===== config.mk =====
export PLATFORM = asap7
export DESIGN_NAME = ps2_key_event_queue
export DESIGN_NICKNAME = d
export VERILOG_FILES = /design/src/rtl/ps2_key_event_queue.sv
export SDC_FILE = /design/constraint.sdc
export NUM_CORES = 1
export LEC_CHECK = 0
export ABC_AREA = 1
export CAP_MARGIN = 40
export CORE_MARGIN = 0.75
export CORE_UTILIZATION = 50
export CORNER = BC
export DETAILED_ROUTE_END_ITERATION = 12
export DONT_BUFFER_PORTS = 1
export HOLD_SLACK_MARGIN = 6.0
export PLACE_DENSITY = 0.68
export SLEW_MARGIN = 20
export SYNTH_ARGS = -nofsm -noshare
export SYNTH_HDL_FRONTEND = slang
export SYNTH_SLANG_ARGS = --single-unit

===== constraint.sdc =====
# times in ps, capacitances in fF
create_clock -name clk -period 350 [get_ports clk]
set_clock_uncertainty 20 [all_clocks]
set_input_delay 0 -clock clk [delete_from_list [all_inputs] [get_ports clk]]
set_output_delay 0 -clock clk [all_outputs]
set_load 3 [all_outputs]

===== src/rtl/ps2_key_event_queue.sv =====
`default_nettype none
// ============================================================================
// Module   : ps2_key_event_queue
// Purpose  : PS/2 scan-code decoder (make/break, E0, Pause) with modifier
//            tracking and a first-word-fall-through event FIFO.
//            Optional KBD_REPEAT_FILTER_EN suppresses typematic repeats.
// Revision : 1.0 - initial release
// ============================================================================
module ps2_key_event_queue #(
   parameter int DEPTH      = 16,
   parameter int MOD_EVENTS = 1
) (
   input  logic                     clk,
   input  logic                     clr,
   input  logic [7:0]               kb_data,
   input  logic                     kb_ready,
   output logic                     kb_nextdata_n,
   output logic                     ev_valid,
   output logic [7:0]               ev_code,
   output logic                     ev_ext,
   output logic                     ev_brk,
   output logic [4:0]               ev_mods,
   input  logic                     ev_rd,
   output logic [$clog2(DEPTH):0]   ev_count,
   output logic                     overflow,
   output logic                     shift,
   output logic                     ctrl,
   output logic                     alt,
   output logic                     caps
);

   localparam int AW = $clog2(DEPTH);

   typedef enum logic [2:0] {
      IDLE     = 3'd0,
      GOT_E0   = 3'd1,
      GOT_F0   = 3'd2,
      GOT_E0F0 = 3'd3,
      SKIP     = 3'd4
   } state_t;

   state_t     state, state_nx;
   logic [2:0] skip_cnt, skip_cnt_nx;
   logic       accept;
   logic       done, pause_ev, ext, brk;
   logic [7:0] code;
   logic       fake, valid_ev, is_mod, repeat_ev, push_req;
   logic [4:0] mods, mods_nx;   // {caps, alt, ctrl, rshift, lshift}

   assign accept = kb_ready & kb_nextdata_n;

   always_comb begin
      state_nx    = state;
      skip_cnt_nx = skip_cnt;
      done        = 1'b0;
      pause_ev    = 1'b0;
      code        = kb_data;
      ext         = 1'b0;
      brk         = 1'b0;
      if (accept) begin
         case (state)
            IDLE: begin
               case (kb_data)
                  8'hE0: state_nx = GOT_E0;
                  8'hF0: state_nx = GOT_F0;
                  8'hE1: begin
                     state_nx    = SKIP;
                     skip_cnt_nx = 3'd7;
                  end
                  8'hAA, 8'hFA, 8'hEE, 8'hFE, 8'h00, 8'hFF: state_nx = IDLE;
                  default: done = 1'b1;
               endcase
            end
            GOT_E0: begin
               if (kb_data == 8'hF0) begin
                  state_nx = GOT_E0F0;
               end else begin
                  done     = 1'b1;
                  ext      = 1'b1;
                  state_nx = IDLE;
               end
            end
            GOT_F0: begin
               done     = 1'b1;
               brk      = 1'b1;
               state_nx = IDLE;
            end
            GOT_E0F0: begin
               done     = 1'b1;
               ext      = 1'b1;
               brk      = 1'b1;
               state_nx = IDLE;
            end
            SKIP: begin
               skip_cnt_nx = skip_cnt - 3'd1;
               if (skip_cnt == 3'd1) begin
                  done     = 1'b1;
                  pause_ev = 1'b1;
                  code     = 8'hE1;
                  state_nx = IDLE;
               end
            end
            default: state_nx = IDLE;
         endcase
      end
   end

   assign fake     = done & ext & ((code == 8'h12) | (code == 8'h59));
   assign valid_ev = done & ~fake;
   assign is_mod   = ~pause_ev & ((code == 8'h12) | (code == 8'h59) |
                     (code == 8'h14) | (code == 8'h11) | (code == 8'h58));

`ifdef KBD_REPEAT_FILTER_EN
   logic       held;
   logic [8:0] held_key;

   assign repeat_ev = valid_ev & ~brk & ~pause_ev & held & (held_key == {ext, code});

   always_ff @(posedge clk) begin
      if (clr) begin
         held     <= 1'b0;
         held_key <= 9'd0;
      end else if (valid_ev && !pause_ev) begin
         if (!brk) begin
            held     <= 1'b1;
            held_key <= {ext, code};
         end else if (held && held_key == {ext, code}) begin
            held <= 1'b0;
         end
      end
   end
`else
   assign repeat_ev = 1'b0;
`endif

   always_comb begin
      mods_nx = mods;
      if (valid_ev && !pause_ev) begin
         case (code)
            8'h12: mods_nx[0] = ~brk;
            8'h59: mods_nx[1] = ~brk;
            8'h14: mods_nx[2] = ~brk;
            8'h11: mods_nx[3] = ~brk;
            8'h58: if (!brk && !repeat_ev) mods_nx[4] = ~mods[4];
            default: mods_nx = mods;
         endcase
      end
   end

   assign push_req = valid_ev & ~repeat_ev & ((MOD_EVENTS != 0) | ~is_mod);

   always_ff @(posedge clk) begin
      if (clr) begin
         state         <= IDLE;
         skip_cnt      <= 3'd0;
         mods          <= 5'd0;
         kb_nextdata_n <= 1'b1;
      end else begin
         state         <= state_nx;
         skip_cnt      <= skip_cnt_nx;
         mods          <= mods_nx;
         kb_nextdata_n <= ~accept;
      end
   end

   assign shift = mods[0] | mods[1];
   assign ctrl  = mods[2];
   assign alt   = mods[3];
   assign caps  = mods[4];

   // Event FIFO: entry = {mods, brk, ext, code}
   logic [14:0]   mem [DEPTH];
   logic [AW-1:0] wr_ptr, rd_ptr;
   logic [AW:0]   count;
   logic          full, pop, push_ok;

   assign full    = (count == DEPTH[AW:0]);
   assign pop     = ev_rd & (count != '0);
   assign push_ok = push_req & (~full | pop);

   always_ff @(posedge clk) begin
      if (push_ok) mem[wr_ptr] <= {mods_nx, brk, ext, code};
   end

   always_ff @(posedge clk) begin
      if (clr) begin
         wr_ptr   <= '0;
         rd_ptr   <= '0;
         count    <= '0;
         overflow <= 1'b0;
      end else begin
         if (push_ok) wr_ptr <= wr_ptr + 1'b1;
         if (pop)     rd_ptr <= rd_ptr + 1'b1;
         case ({push_ok, pop})
            2'b10:   count <= count + 1'b1;
            2'b01:   count <= count - 1'b1;
            default: count <= count;
         endcase
         if (push_req && !push_ok) overflow <= 1'b1;
      end
   end

   assign ev_valid = (count != '0);
   assign ev_count = count;
   assign ev_code  = mem[rd_ptr][7:0];
   assign ev_ext   = mem[rd_ptr][8];
   assign ev_brk   = mem[rd_ptr][9];
   assign ev_mods  = mem[rd_ptr][14:10];

endmodule
`default_nettype wire


==> impl_metrics.toml, run 1 <==
[status]
outcome = "finished, final reports clean"

[clock_tree]
root_buffer = "BUFx4"
cts_num_sinks = 270
clkTransAtPathRegs_ps = 12
tritoncts = "built"
clk_latency_ps = 71
cts_buffers = 34
cts_buffer_depth = 3
cts_max_level = 2

[finish]
finish.utilization_pct = 55.5
area_growth_pct = 9.19
antenna_cells = 0
fin_area_um2 = 212
fill_cells = 2021
drive_gt1_share_pct = 22.9
layout_commonest_cell = "AO21x1"
mostFrequentLayoutCells = "AO21x1 (369), DFFHQNx1 (268), NOR2x1 (222), INVx1 (119), BUFx2 (117)"
final_nets = 1652

[worst_setup_path]
path_max_fanout = 24
cp-start-kind = "register"
startpoint = "state[2]"
worstSetupEndpointType = "register"
crit_type = "reg2reg"
worstReg2RegStart = "state[2]"
crit_required_ps = 396
cp.arrival_ps = 384

[power_and_ir_drop]
power.density_nw_per_um2 = 18600
p_total_mw = 3.94
power_leakage_nw = 137
peakVddDrop_uv = 4810

[route]
wl_um = 4260
drc = 0
ant_nets = 0
vias_per_cell = 7.60
dr.pass1.iters = 4
routedWlPerCell_um = 2.36
first_iter_violations = 292
via_count = 13719

[sta]
relSlewSlack_pct = 61.2
setup_viol = 0
period_minus_slack_ps = 339
slew_violations = 0
period_share_pct = 96.7
hold_viol_final = 0
clock.fmax_ghz = 2.95
worstMarginPinSlew_ps = 124
rsz0062_at_grt = "true"

[worst_hold_path]
min_path_type = "in2reg"
hp-start = "clr"

[placement]
portBuffers = 0
dp_hpwl_um = 2610
gp_congestion = 0.569
place_area_um2 = 195

[logic_synthesis]
syn_area_um2 = 194
synth_nets = 1558
postSynthAreaPerCell_um2 = 0.126
synth-seq-cells = 270
netlist_instances = 1544
synth.distinct_cells = 39
yosys_warnings = 1
yosysSeqAreaShare_pct = 40.5

[floorplan]
coreArea_um2 = 382
die_y_um = 21.2
chipWidth_um = 21.2
pin_count = 39
die_area_um2 = 450
num_rows = 72
initial_utilization_pct = 50.8

[global_route]
grt_pass1_vias = 12353
grt_max_degree = 77
grt.overflow.total = 0
grt_pass1_wl_um = 6510
track_usage_pct = 11.1

[flow_run]
cap_viol_max_count = 0
[cells by family (layout without fill, tap and decap cells)]
kind of cell / count (synthesis) / after routing / share of synthesized area, %
AOI/OAI and AO/OA: 616 / 616 / 31.2
and+or+nand+nor: 419 / 422 / 20.3
xor gates and xnor gates: 3 / 3 / 0.248
adders and majority gates: 2 / 2 / 0.210
DFF: 270 / 270 / 40.5
buffers and inverters: 234 / 349 / 7.49
[what timing repair did]
action,4_1_cts,5_1_grt
gates resized for setup,0,4
hold endpoints to repair,270,0
endpoints found under the setup margin,0,51
hold buffers,106,0
setup buffers,0,9
[metrics by stage]
| stage | hold WS (ps) | TNS (ps) | worst slack, ps | std cells |
|---|---|---|---|---|
| after detailed placement | -18.0 | 0 | 2.40 | 1628 |
| after global placement | -17.8 | 0 | 6.82 | 1625 |
| after CTS | 7.17 | 0 | 2.21 | 1794 |
| final | 11.3 | 0 | 11.4 | 1806 |
| after global routing | 8.57 | -0.516 | -0.321 | 1806 |
| after floorplan | -13.9 | 0 | 11.5 | 1544 |
[critical path, cell delays in order (launching register included)]
cell      delay (ps)
DFFHQNx1          41
INVx2             14
AND3x2            31
NAND3x2           19
NAND3x1           18
NOR2x1            18
OAI21x1           26
NAND3x2           12
INVx3             16
NAND2x1           20
NOR2x1            12
BUFx4f            29
NOR2x1            12
AO21x1            17
BUFx2             13
[where the power goes]
| part | internal, mW | switching, mW |
|---|---|---|
| logic | 0.628 | 0.728 |
| clock network | 0.568 | 0.436 |
| registers | 1.46 | 0.115 |
[area by class of cell]
cell class                 count  area (um2)  share of cell area, %
clock buffer                  58        8.19                   3.86
multi-input combinational   1043         101                   47.8
sequential                   270        78.8                   37.1
clock inverter                 2       0.175                 0.0825
tap                          144        4.20                   1.98
inverter                     127        5.77                   2.72
timing repair buffer         162        13.7                   6.47
[path summary, 6_finish.rpt]
path                            slack, ps  cells past startpoint    endpoint
worst max-delay path                   11                     14   mem[8][1]
worst min-delay path                   11                      9   wr_ptr[2]
worst max register to register         11                     14   mem[8][1]
worst min register to register         24                      2  mem[4][12]
[layer usage]
layer / share of wire [%] / wire (um) / global-route usage [%] / vias to the layer above
M4: 9.6 / 409 / 2.40 / 74
M1: - / - / - / 5331
M6: 0 / 0 / 0 / 0
M7: 0 / 0 / 0 / -
M3: 49 / 2070 / 22.6 / 697
M2: 40 / 1710 / 27.2 / 7617
M5: 1.5 / 65 / 1.83 / 0
[cell usage after synthesis]
cell | n | area (um2)
NOR2x2 | 10 | 1.46
BUFx2 | 76 | 5.54
NAND3x2 | 2 | 0.583
AND3x1 | 27 | 2.36
INVx6 | 1 | 0.117
INVx2 | 2 | 0.117
OAI22x1 | 3 | 0.437
OAI21x1 | 51 | 5.95
BUFx3 | 22 | 1.92
OA21x2 | 81 | 8.27
XNOR2x2 | 1 | 0.160
OR2x2 | 1 | 0.0875
BUFx12f | 1 | 0.262
AND2x4 | 2 | 0.292
OA211x2 | 2 | 0.233
NAND3x1 | 10 | 1.60
AND4x1 | 1 | 0.102
INVx3 | 3 | 0.219
NAND2x1 | 100 | 8.75
AOI221x1 | 2 | 0.408
AO21x2 | 9 | 0.919
AO221x1 | 16 | 2.33
AND2x2 | 28 | 2.45
AOI21x1 | 70 | 8.16
OR5x1 | 1 | 0.117
NAND2x2 | 8 | 1.17
BUFx4f | 3 | 0.350
FAx1 | 2 | 0.408
OR3x1 | 1 | 0.0875
NOR2x1 | 220 | 19.2
DFFHQNx1 | 270 | 78.7
AO32x1 | 3 | 0.350
INVx1 | 121 | 5.29
BUFx6f | 5 | 0.729
XOR2x2 | 2 | 0.321
AND3x2 | 2 | 0.204
AO21x1 | 369 | 32.3
NOR3x1 | 6 | 0.962
AO22x1 | 10 | 1.31
[flip-flops by register name, summed over array words and instances (netlist names), named ones only]
register and flops:
ev_count 5, mods 5, rd_ptr 4, kb_nextdata_n 1, skip_cnt 3, overflow 1, state 3, mem 240
wr_ptr 4
Note: power is estimated with default switching activity, not from simulation.
==> run 2, diff against run 1 <==
--- a/config.mk
+++ b/config.mk
@@ -5,7 +5,6 @@
 export SDC_FILE = /design/constraint.sdc
 export NUM_CORES = 1
 export LEC_CHECK = 0
-export ABC_AREA = 1
 export CAP_MARGIN = 40
 export CORE_MARGIN = 0.75
 export CORE_UTILIZATION = 50
==> run 2 against run 1 <==
The flow now finishes with violations (setup timing). Combinational power is 3% higher. Clock-buffer cell count is 2 lower. Sequential power is essentially flat. Critical endpoint is now ev_mods[1]. Power down 1.2%. Highest routed layer unchanged. Critical path depth fell by 9. Sequential cell count did not move. Largest power group unchanged. First-iteration DRC count rose by 2.1%. Largest cell class unchanged.
==> impl_metrics.toml, run 2 <==
[worst_setup_path]
rrSetupSlack_ps = 14
ff2ff_path_depth = 15
cp.arrival_ps = 339
cp-start-kind = "register"
path_cells = "BUFx6f -> OA211x2 -> OR3x1 -> OA21x2 -> AO21x1"
critPathSlowestCell = "DFFHQNx3"
r2r_end = "ev_count[3]"
crit_required_ps = 330
worstReg2RegStart = "state[2]"
worstSetupEndpointType = "output port"
max_stage_delay_ps = 61
path_max_fanout = 74
crit_type = "reg2out"

[sta]
period_minus_slack_ps = 359
period_share_pct = 103
clock.fmax_ghz = 2.79
setup_viol = 6
worstMarginPinSlew_ps = 196
slew_violations = 0
holdWs_ps = 10.7
relSlewSlack_pct = 38.9
hold_viol_final = 0
fin_ws_ps = -8.86

[worst_hold_path]
min_path_type = "in2reg"
hold_depth = 9
hp-start = "ev_rd"

[clock_tree]
tritoncts = "built"
cts_num_sinks = 270
cts_buffer_depth = 3
clk_latency_ps = 76
root_buffer = "BUFx4"
cts_buffers = 31
clkTransAtPathRegs_ps = 12
cts_max_level = 1

[global_route]
grt_max_degree = 75
grt.overflow.total = 0
grt_pass1_wl_um = 6230
grt_pass1_vias = 12224
track_usage_pct = 10.3

[placement]
portBuffers = 0
dp_hpwl_um = 2620
dp.cells = 1658
gp_congestion = 0.564

[route]
vias_per_cell = 7.53
via_count = 13797
drc = 0
dr.pass1.iters = 4
first_iter_violations = 298
routedWlPerCell_um = 2.17
wl_um = 3970
ant_nets = 0

[logic_synthesis]
syn_area_um2 = 198
synth_nets = 1621
yosysMostFrequentCell = "DFFHQNx1"
synth_top_area_cell = "DFFHQNx1"
synth.distinct_cells = 41
async_flop_share_pct = 0
synth-seq-cells = 270
synth_commonest_cells = "DFFHQNx1 (270), AO21x1 (232), INVx1 (161)"
yosys_warnings = 1
synthFlopType = "DFFHQNx1"
netlist_instances = 1607
synth_top_area_share_pct = 39.8
yosysSeqAreaShare_pct = 39.8
postSynthAreaPerCell_um2 = 0.123
synth.area.top_cells = "DFFHQNx1 (40%), AO21x1 (10%), NAND2x1 (6.8%)"

[floorplan]
chipWidth_um = 21.4
coreArea_um2 = 392
pin_count = 39
die_area_um2 = 457
num_rows = 73
die_y_um = 21.4
initial_utilization_pct = 50.5

[finish]
drive_gt1_share_pct = 34.0
area_growth_pct = 6.51
layout_commonest_cell = "DFFHQNx1"
largest_reg_flops = 240
final_nets = 1678
fill_cells = 2010
fin_cells = 1833
mostFrequentLayoutCells = "DFFHQNx1 (268), AO21x1 (232), INVx1 (160), NAND2x1 (153), NOR2x1 (136)"
antenna_cells = 0
regMostFlops = "mem"

[power_and_ir_drop]
peakVddDrop_uv = 5700
power_leakage_nw = 147
power.density_nw_per_um2 = 18500
p_total_mw = 3.89

[status]
violations = "setup timing"
outcome = "finished, violations left"

[flow_run]
cap_viol_max_count = 0
==> run 2: metrics by stage <==
stage          util [%]  setup WS (ps)  cell area (um2)  setup TNS [ps]
2_1_floorplan         -           2.49              198               0
3_3_place_gp       49.5           24.3              194               0
3_5_place_dp       49.6           20.3              194               0
4_1_cts            53.5           3.80              209               0
5_1_grt            53.7          -1.56              211           -2.93
6_report           53.7          -8.86              211           -36.3
==> run 2: cells by family after synthesis <==
family / Yosys count / share of synthesized area (%)
buffers and inverters: 295 / 9.48
DFF: 270 / 39.8
AOI/OAI and AO/OA: 488 / 24.8
xor gates and xnor gates: 7 / 0.575
adders and majority gates: 2 / 0.207
and+or+nand+nor: 545 / 25.1
==> run 2: power by group <==
part           switching, mW  leakage, nW  internal [mW]
clock                  0.411         5.79          0.489
sequential             0.119         40.2           1.47
combinational          0.700          101          0.702
total                   1.23          147           2.66
==> run 2: worst max path at each step <==
stage / endpoint / cells after the start
after floorplan: ev_count[3] / 14
after global placement: ev_count[3] / 13
after detailed placement: ev_count[3] / 13
after CTS: ev_count[3] / 15
after global routing: ev_mods[0] / 5
final: ev_mods[1] / 5
==> run 2: layer usage <==
| layer | share of wire, % | wire length [um] | global-route usage (%) | vias up |
|---|---|---|---|---|
| M1 | - | - | - | 5489 |
| M2 | 41 | 1650 | 25.0 | 7591 |
| M3 | 49 | 1950 | 21.2 | 639 |
| M4 | 7.6 | 303 | 2.03 | 78 |
| M5 | 1.9 | 76 | 1.78 | 0 |
| M6 | 0 | 0 | 0 | 0 |
| M7 | 0 | 0 | 0 | - |
==> run 2: timing repair <==
item / CTS / global route
setup endpoints to repair: 15 / 11
pin swaps: 0 / 5
endpoints found under the hold margin: 270 / 0
setup buffers: 0 / 11
resized for setup: 1 / 2
hold buffers: 108 / 0
==> run 2: critical path, delay by kind of cell (launching register included) <==
| family | cells | cell delay, ps |
|---|---|---|
| AOI/OAI and AO/OA | 3 | 90 |
| buffers and inverters | 1 | 26 |
| DFF | 1 | 61 |
| and+or+nand+nor | 1 | 23 |
==> run 2: layout make-up <==
type                            count  area [um2]  share of cell area [%]
Clock buffer                       56        7.25                    3.44
Inverter                          163        7.17                    3.41
Timing Repair Buffer              156        12.7                    6.04
Multi-Input combinational cell   1042         100                    47.7
Tap cell                          146        4.26                    2.02
Sequential cell                   270        78.8                    37.4
==> run 3, diff against run 2 <==
--- a/config.mk
+++ b/config.mk
@@ -13,7 +13,6 @@
 export DONT_BUFFER_PORTS = 1
 export HOLD_SLACK_MARGIN = 6.0
 export PLACE_DENSITY = 0.68
-export SLEW_MARGIN = 20
 export SYNTH_ARGS = -nofsm -noshare
 export SYNTH_HDL_FRONTEND = slang
 export SYNTH_SLANG_ARGS = --single-unit
==> constraint.sdc (replaced) <==
# times in ps, capacitances in fF
create_clock -name clk -period 350 [get_ports clk]
set_clock_uncertainty 20 [all_clocks]
set_input_delay 17.5 -clock clk [delete_from_list [all_inputs] [get_ports clk]]
set_output_delay 17.5 -clock clk [all_outputs]
set_load 3 [all_outputs]
==> run 3 against run 2 <==
The flow now finishes without violations. Sequential cell count unchanged. Die area stayed put. Maximum frequency is 2.9% higher. Sequential share of layout area is 0.20 points higher. Final area fell by 0.53%. Sequential power is essentially flat. Global-route usage is essentially flat. Largest cell class unchanged.
==> impl_metrics.toml, run 3 (synthesized netlist as in run 2, its figures left out) <==
[clock_tree]
cts_buffers = 34
tritoncts = "built"
clk_latency_ps = 70
cts_max_level = 2
cts_buffer_depth = 3
root_buffer = "BUFx4"
clkTransAtPathRegs_ps = 12
cts_num_sinks = 270

[worst_setup_path]
r2r_end = "mem[6][3]"
worstSetupEndpointType = "output port"
cp-start-kind = "register"
rrSetupSlack_ps = 19
ff2ff_path_depth = 11
cp.arrival_ps = 311
worstReg2RegStart = "state[0]"
crit_required_ps = 313
crit_type = "reg2out"
path_max_fanout = 47

[power_and_ir_drop]
switchingPower_mw = 1.24
p_sw_share_pct = 31.3
peakVddDrop_uv = 4940
p_clk_share_pct = 25.7
p_int_mw = 2.73
pwr-share-seq_pct = 39.9
power.density_nw_per_um2 = 19000
p_total_mw = 3.98
comb_power_share_pct = 34.4
power_leakage_nw = 146

[floorplan]
die_y_um = 21.4
pin_count = 39
num_rows = 73
coreArea_um2 = 392
die_area_um2 = 457
initial_utilization_pct = 50.5
chipWidth_um = 21.4

[route]
wl_um = 3920
vias_per_cell = 7.54
routedWlPerCell_um = 2.17
ant_nets = 0
first_iter_violations = 376
dr.pass1.iters = 4
wl_m3_um = 1830
via_count = 13599
m4WireLength_um = 323
drc = 0
wirelength_m2_um = 1700

[sta]
slew_violations = 0
period_minus_slack_ps = 349
clock.fmax_ghz = 2.87
hold_viol_final = 0
worstMarginPinSlew_ps = 171
fin_tns_setup_ps = 0
relSlewSlack_pct = 46.5
period_share_pct = 99.7
setup_viol = 0
rsz0062_at_grt = "false"

[global_route]
grt.overflow.total = 0
grt_max_degree = 48
grt_pass1_vias = 12169
track_usage_pct = 10.4
grt_pass1_wl_um = 6220

[finish]
mostFrequentLayoutCells = "DFFHQNx1 (268), AO21x1 (232), INVx1 (159), NAND2x1 (153), NOR2x1 (136)"
area_growth_pct = 5.95
largest_reg_flops = 240
finish.utilization_pct = 53.5
multi_input_area_um2 = 100
regArea_um2 = 78.8
final_nets = 1645
antenna_cells = 0
layout_commonest_cell = "DFFHQNx1"
fin_area_um2 = 209
fin_cells = 1803
regMostFlops = "mem"
drive_gt1_share_pct = 32.8
fill_cells = 2002

[worst_hold_path]
min_path_type = "in2reg"
hold_depth = 6
hold_end = "mods[3]"
hp-start = "kb_data[2]"

[placement]
portBuffers = 0
gp_congestion = 0.560
place_area_um2 = 195
dp.cells = 1662
dp_hpwl_um = 2600

[flow_run]
cap_viol_max_count = 0

[status]
outcome = "finished, final reports clean"
run 3: stage by stage:
stage | setup WS, ps | hold WS, ps
floorplan | 2.49 | 12.9
global route | 1.50 | 6.33
CTS | 7.41 | 6.03
global placement | 23.8 | -6.66
detailed placement | 20.1 | -6.43
finish | 1.14 | 10.4
run 3: cell type report:
class / instances / share of cell area (%)
tap: 146 / 2.03
timing repair buffer: 120 / 4.85
inverter: 163 / 3.43
clock inverter: 3 / 0.125
clock buffer: 59 / 4.02
sequential: 270 / 37.6
multi-input combinational: 1042 / 47.9
run 3: routing by layer:
layer	up-vias	track usage (%)	share of wire, %
M1	5426	-	-
M2	7471	26.1	43
M5	0	1.73	1.8
M4	66	2.22	8.2
M7	-	0	0
M6	0	0	0
M3	636	20.4	47
run 3: repair_timing:
action | in CTS | in global routing
setup endpoints to repair | 15 | 7
hold buffers | 76 | 0
gates resized for setup | 2 | 4
endpoints found under the hold margin | 255 | 0
setup buffers | 0 | 3
run 3: critical path: stages, from the launching register on:
cell and delay, ps:
DFFHQNx3 69, BUFx6f 31, OA211x2 51, OR3x1 23, OA21x2 14, AO21x1 22
run 3: worst max path at each step:
stage / slack (ps) / startpoint / cells after the start / end
after detailed placement: 20 / state[2] / 13 / ev_count[3]
after global placement: 24 / state[2] / 13 / ev_count[3]
after CTS: 7 / register / 5 / ev_mods[3]
final: 1 / register / 5 / ev_code[0]
after global routing: 2 / register / 6 / ev_code[1]
after floorplan: 2 / state[2] / 14 / ev_count[3]
run 3: power groups by stage:
stage	Combinational [mW]	Clock (mW)	Sequential, mW
3_5_place_dp	1.31	0	1.63
2_1_floorplan	1.23	0	1.61
4_1_cts	1.36	1.03	1.59
5_1_grt	1.43	1.07	1.60
3_3_place_gp	1.30	0	1.63
6_report	1.37	1.02	1.59
